`src/rtl/display_scan_pkg.sv`:
```
// Shared constants for the 4-digit display scan path.
package display_pkg;
  localparam int         NUM_DIGITS = 4;
  localparam logic [3:0] BLANK_CODE = 4'hF;
  localparam logic [3:0] ANODE_OFF  = 4'b1111;
endpackage

```
`src/rtl/display_scan_if.sv`:
```
// Data/control bundle between the timer logic and the display scanner.
interface display_scan_if;
  import display_pkg::*;
  logic [4*NUM_DIGITS-1:0] digits_in;
  logic [NUM_DIGITS-1:0]   dp_in;
  logic                    load;
  logic [3:0]              sayac;
  logic [NUM_DIGITS-1:0]   anode;
  logic                    dp;
  logic                    scan_tick;

  modport master (output digits_in, dp_in, load, input sayac, anode, dp, scan_tick);
  modport slave  (input digits_in, dp_in, load, output sayac, anode, dp, scan_tick);
endinterface

```
`src/rtl/display_scan_prescaler.sv`:
```
// Modulo-SCAN_DIV slot counter; exposes its next value and terminal count.
module scan_prescaler #(
  parameter int SCAN_DIV = 100000,
  localparam int CNT_W = (SCAN_DIV > 1) ? $clog2(SCAN_DIV) : 1
) (
  input  logic             clk,
  input  logic             rst_n,
  output logic [CNT_W-1:0] cnt_nxt,
  output logic             tc
);
  logic [CNT_W-1:0] cnt;

  always_comb begin
    tc      = (cnt == CNT_W'(SCAN_DIV - 1));
    cnt_nxt = tc ? '0 : cnt + CNT_W'(1);
  end

  always_ff @(posedge clk) begin
    if (!rst_n) cnt <= '0;
    else        cnt <= cnt_nxt;
  end
endmodule

```
`src/rtl/display_scan.sv`:
```
// Multiplexes a frame-synchronous 4-digit BCD value onto one decoder input
// with active-low anodes, anode dead-time and optional leading-zero blanking.
module display_scan
  import display_pkg::*;
#(
  parameter int SCAN_DIV  = 100000,
  parameter int BLANK_CYC = 16,
  parameter int LZ_BLANK  = 1,
  localparam int CNT_W = (SCAN_DIV > 1) ? $clog2(SCAN_DIV) : 1
) (
  input  logic           clk,
  input  logic           rst_n,
  display_scan_if.slave  bus
);
  logic [CNT_W-1:0]        cnt_nxt;
  logic                    tc;
  logic [1:0]              idx, idx_nxt;
  logic                    frame;
  logic                    in_dead;
  logic [4*NUM_DIGITS-1:0] shadow_dig, active_dig, active_dig_nxt;
  logic [NUM_DIGITS-1:0]   shadow_dp, active_dp, active_dp_nxt;
  logic                    pending;

  function automatic logic [3:0] slot_code(input logic [4*NUM_DIGITS-1:0] d,
                                           input logic [1:0] k, input logic lz);
    logic all_zero;
    all_zero = 1'b1;
    // Digit k is a leading zero only if it and every more significant digit are zero.
    for (int j = NUM_DIGITS - 1; j >= 1; j--) begin
      if (j >= int'(k) && d[4*j +: 4] != 4'd0) all_zero = 1'b0;
    end
    if (lz && k != 2'd0 && all_zero) return BLANK_CODE;
    return d[4*k +: 4];
  endfunction

  scan_prescaler #(.SCAN_DIV(SCAN_DIV)) u_prescaler (
    .clk     (clk),
    .rst_n   (rst_n),
    .cnt_nxt (cnt_nxt),
    .tc      (tc)
  );

  generate
    if (BLANK_CYC == 0) begin : g_no_dead
      assign in_dead = 1'b0;
    end else begin : g_dead
      assign in_dead = (cnt_nxt < CNT_W'(BLANK_CYC));
    end
  endgenerate

  // A load landing on the frame boundary bypasses the shadow register.
  always_comb begin
    idx_nxt        = tc ? idx + 2'd1 : idx;
    frame          = tc && (idx == 2'd3);
    active_dig_nxt = active_dig;
    active_dp_nxt  = active_dp;
    if (frame) begin
      if (bus.load) begin
        active_dig_nxt = bus.digits_in;
        active_dp_nxt  = bus.dp_in;
      end else if (pending) begin
        active_dig_nxt = shadow_dig;
        active_dp_nxt  = shadow_dp;
      end
    end
  end

  // Stage p1: outputs are computed from next state so they are valid in slot cycle 0.
  always_ff @(posedge clk) begin
    if (!rst_n) begin
      idx           <= 2'd0;
      shadow_dig    <= '0;
      shadow_dp     <= '0;
      active_dig    <= '0;
      active_dp     <= '0;
      pending       <= 1'b0;
      bus.sayac     <= 4'd0;
      bus.anode     <= ANODE_OFF;
      bus.dp        <= 1'b1;
      bus.scan_tick <= 1'b0;
    end else begin
      idx <= idx_nxt;
      if (bus.load) begin
        shadow_dig <= bus.digits_in;
        shadow_dp  <= bus.dp_in;
      end
      if (frame)         pending <= 1'b0;
      else if (bus.load) pending <= 1'b1;
      active_dig    <= active_dig_nxt;
      active_dp     <= active_dp_nxt;
      bus.sayac     <= slot_code(active_dig_nxt, idx_nxt, LZ_BLANK != 0);
      bus.dp        <= ~active_dp_nxt[idx_nxt];
      bus.anode     <= in_dead ? ANODE_OFF : ~(4'b0001 << idx_nxt);
      bus.scan_tick <= frame;
    end
  end
endmodule

```
`src/flat_wrapper.sv`:
```
// flat-port wrapper written by rule: the top's interface ports become plain ports
module display_scan_flat import display_pkg::*;
#(
  parameter int SCAN_DIV  = 100000,
  parameter int BLANK_CYC = 16,
  parameter int LZ_BLANK  = 1,
  localparam int CNT_W = (SCAN_DIV > 1) ? $clog2(SCAN_DIV) : 1
)
  (clk, rst_n, bus_digits_in, bus_dp_in, bus_load, bus_sayac, bus_anode, bus_dp, bus_scan_tick);
  display_scan_if bus_i ();
  input  logic clk;
  input  logic rst_n;
  input wire logic [$bits(bus_i.digits_in)-1:0] bus_digits_in;
  input wire logic [$bits(bus_i.dp_in)-1:0] bus_dp_in;
  input wire logic [$bits(bus_i.load)-1:0] bus_load;
  output wire logic [$bits(bus_i.sayac)-1:0] bus_sayac;
  output wire logic [$bits(bus_i.anode)-1:0] bus_anode;
  output wire logic [$bits(bus_i.dp)-1:0] bus_dp;
  output wire logic [$bits(bus_i.scan_tick)-1:0] bus_scan_tick;
  assign bus_i.digits_in = bus_digits_in;
  assign bus_i.dp_in = bus_dp_in;
  assign bus_i.load = bus_load;
  assign bus_sayac = bus_i.sayac;
  assign bus_anode = bus_i.anode;
  assign bus_dp = bus_i.dp;
  assign bus_scan_tick = bus_i.scan_tick;
  display_scan #(.SCAN_DIV(SCAN_DIV), .BLANK_CYC(BLANK_CYC), .LZ_BLANK(LZ_BLANK)) u_core (.clk(clk), .rst_n(rst_n), .bus(bus_i));
endmodule
```
`config.mk`:
```
export PLATFORM = asap7
export DESIGN_NAME = display_scan_flat
export DESIGN_NICKNAME = d
export VERILOG_FILES = /design/src/rtl/display_scan_pkg.sv /design/src/rtl/display_scan_if.sv /design/src/rtl/display_scan_prescaler.sv /design/src/rtl/display_scan.sv /design/src/flat_wrapper.sv
export SDC_FILE = /design/constraint.sdc
export NUM_CORES = 1
export LEC_CHECK = 0
export ABC_AREA = 1
export BUFFER_PORTS_ARGS = -buffer_cell BUFx3_ASAP7_75t_R
export CORE_MARGIN = 1
export CORE_UTILIZATION = 49
export CORNER = WC
export DETAILED_ROUTE_END_ITERATION = 10
export PLACE_DENSITY_LB_ADDON = 0.05
export SLEW_MARGIN = 25
export SYNTH_ARGS = -nofsm -noshare
export SYNTH_HDL_FRONTEND = slang
export SYNTH_SLANG_ARGS = --single-unit
```
`constraint.sdc`:
```
# times in ps, capacitances in fF
create_clock -name clk -period 480 [get_ports clk]
set_input_delay 24 -clock clk [delete_from_list [all_inputs] [get_ports clk]]
set_output_delay 24 -clock clk [all_outputs]
set_load 2 [all_outputs]
```
==> reports/results.tsv <==
stage	metric	value	unit
outcome	run_status	finished clean	
timing	skew	6.40	ps
timing	rsz0062_at_grt	true	
clock_tree	cts_tree	built	
clock_tree	clock_path_buffers	2	
yosys	ys.flop_type	DFFHQNx1	
route	wire_per_inst	1.60	um
layout	mostFrequentLayoutCell	BUFx2	
clock_tree	clk_latency	92	ps
layout	nNetsFinal	647	
layout	final_cell_mix	82 x BUFx2, 76 x NOR2x1, 70 x DFFHQNx1	
clock_tree	cts_buffers	9	
power	clkPwrFrac	33.4	%
yosys	async_reset_ff_share	0	%
die	start_util	50.3	%
worst_setup_path	cp-end-kind	flip-flop	
timing	max-slew-margin-rel	44.7	%
worst_setup_path	path_cells	INVx2, NOR2x1, BUFx2, NAND2x1, NOR2x2, NAND3x1, OAI21x1, NAND2x2, NOR2x2, NOR3x1, NAND3x2, AOI21x1	
power	powerDensity	3380	nW/um^2
clock_tree	cts_root_buf	BUFx4	
timing	period_minus_slack	472	ps
worst_setup_path	critPathMaxStageDelay	91	ps
yosys	yosysWarnings	1	
timing	max_clock_freq	2.12	GHz
yosys	yosys_register_bits	70	
timing	finalMaxSlewViolations	0	
global_route	grt_util_m4	2.10	%
die	fp.dieArea	178	sq um
power	ir_drop	2.02	mV
worst_setup_path	cp_common_cell	NOR2x2	
power	p_int	0.191	mW
placed_design	dpl_cell_area	69.4	sq um
route	wl_m4	61	um
route	wl_m2	501	um
route	drt-pass1-iter-count	3	
power	total_power	0.256	mW
placed_design	dp_slack	-5.64	ps
global_route	grt_overflow	0	
die	fp.dieH	13.3	um
route	vias_per_cell	6.17	
power	p_leak	1040	nW
hold_path	worstHoldPathCells	4	
worst_setup_path	arrival	540	ps
power	power.net_switching	0.0639	mW
yosys	ys_seq_area_share	32.5	%
route	wl_m3	542	um
timing	hold_viol_final	0	
global_route	grtUsagem2	19.4	%
power	switching_share	25.0	%
layout	syn2layout_area_growth	20.6	%
global_route	grt_first_pass_wirelength	1.91	mm
yosys	synth_fp_nets	528	
worst_setup_path	crit_family	simple AND/OR/NAND/NOR gates	
route	ant_nets	0	
clock_tree	cts_sinks	70	
hold_path	hold_path.class	in -> reg	
worst_setup_path	r2r_cells	12	
route	vias	4386	
timing	setup_slack	8.20	ps
route	drtIter0Drc	41	
layout	fin_area	75.8	sq um
layout	final_core_util	60.7	%
job	cap_violations	0	
layout	num_antenna_cells	0	
global_route	busiest_layer	M2	
yosys	syn_area	62.8	sq um
worst_setup_path	cp_max_fo	5	
placed_design	io_buffers	32	
route	drt-total-wl	1.14	mm
global_route	track_usage	8.29	%
placed_design	gp_congestion	0.534	
die	rows	41	
clock_tree	clkSlewWorstSetupHoldPaths	36	ps
layout	drive_above_1_share	43.7	%
die	io_pins	33	
clock_tree	htreeDepth	3	
power	seq_power_share	54.7	%
power	p_comb_share	11.9	%
worst_setup_path	start_kind	flip-flop	
worst_setup_path	slowest_stage	DFFHQNx1	
timing	fin_crit_sh	98.3	%
global_route	use_m3	16.1	%
worst_setup_path	path_depth	12	
die	core	125	sq um
yosys	syn_inst	505	
timing	setup_viol	0	
timing	worst_hold_slack	8.50	ps
global_route	grt_pass1_vias	4158	
placed_design	dp_hpwl	852	um
worst_setup_path	worstPathRequired	549	ps
route	route.detailed.drc	0	
yosys	synthDistinctLibCells	35	
global_route	grt_max_degree	33	
worst_setup_path	crit_buf_inv	2	
die	die_w	13.3	um
worst_setup_path	path_class	reg -> reg	
yosys	postSynthAreaPerCell	0.124	sq um
timing	tightest_slew	177	ps
==> layout make-up <==
type	count	area, sq um
Fill cell	720	49.1
Inverter	51	2.46
Timing Repair Buffer	131	10.8
Multi-Input combinational cell	361	38.2
Clock inverter	3	0.219
Clock buffer	13	1.30
Sequential cell	70	20.4
Tap cell	82	2.39
==> tightest hold or removal path, stage by stage <==
cell and delay, ps:
BUFx3 21, AND2x2 29, AO21x1 26, AND2x2 27
==> power by group through the flow <==
stage               Combinational, mW  Clock [mW]  Sequential [mW]
floorplan                      0.0208           0            0.145
global placement               0.0261           0            0.145
detailed placement             0.0262           0            0.146
CTS                            0.0305      0.0870            0.140
global route                   0.0321      0.0918            0.140
finish                         0.0305      0.0854            0.140
==> synthesized netlist by cell type, types with 10 or more instances <==
cell type	n	area [sq um]
DFFHQNx1	70	20.4
AND3x1	10	0.875
BUFx2	16	1.17
OA21x2	30	3.06
AO21x1	37	3.24
NOR2x1	78	6.82
NOR3x1	14	2.25
AOI21x1	38	4.43
AND2x2	40	3.50
NOR2x2	10	1.46
INVx1	42	1.84
NAND2x1	47	4.11
==> worst paths after layout <==
path | from | endpoint | slack, ps
min | bus_digits_in[10] | u_core.shadow_dig[10] | 8
min reg2reg | u_core.shadow_dig[7] | u_core.shadow_dig[7] | 97
max reg2reg | u_core.u_prescaler.cnt[5] | u_core.bus.sayac[3] | 8
max | u_core.u_prescaler.cnt[5] | u_core.bus.sayac[3] | 8
==> metrics by stage <==
| stage | std cells | setup TNS, ps |
|---|---|---|
| after floorplan | 505 | 0 |
| after global placement | 637 | -8.98 |
| after detailed placement | 637 | -11.1 |
| after CTS | 695 | 0 |
| after global routing | 711 | -42.9 |
| final | 711 | 0 |
==> routing by layer <==
layer  vias up  part of all wire [%]
M5           0                   2.8
M6           0                     0
M7           -                     0
M1        1850                     -
M4          27                   5.4
M3         144                    48
M2        2365                    44
==> what timing repair did <==
item	CTS	global route
hold buffers	38	1
endpoints found under the hold margin	24	2
pin swaps	3	25
gates resized for setup	4	13
setup buffers	4	14
gates cloned	0	1
setup endpoints to repair	8	9
==> state kept, by name (all words and copies together), names as in the netlist, 2 cells and up <==
| name | flops |
|---|---|
| u_core.active_dig | 16 |
| u_core.u_prescaler.cnt | 17 |
| u_core.shadow_dp | 4 |
| u_core.active_dp | 4 |
| u_core.shadow_dig | 16 |
| u_core.bus.anode | 4 |
| u_core.bus.sayac | 4 |
| u_core.idx | 2 |
==> kinds of logic after synthesis <==
logic type	count (synthesis)	synth area share (%)
buf+inv	74	7.31
compound gates	119	19.9
flops	70	32.5
simple gates	233	38.0
xor+xnor	9	2.30
Power figures use the tool's default switching activity.
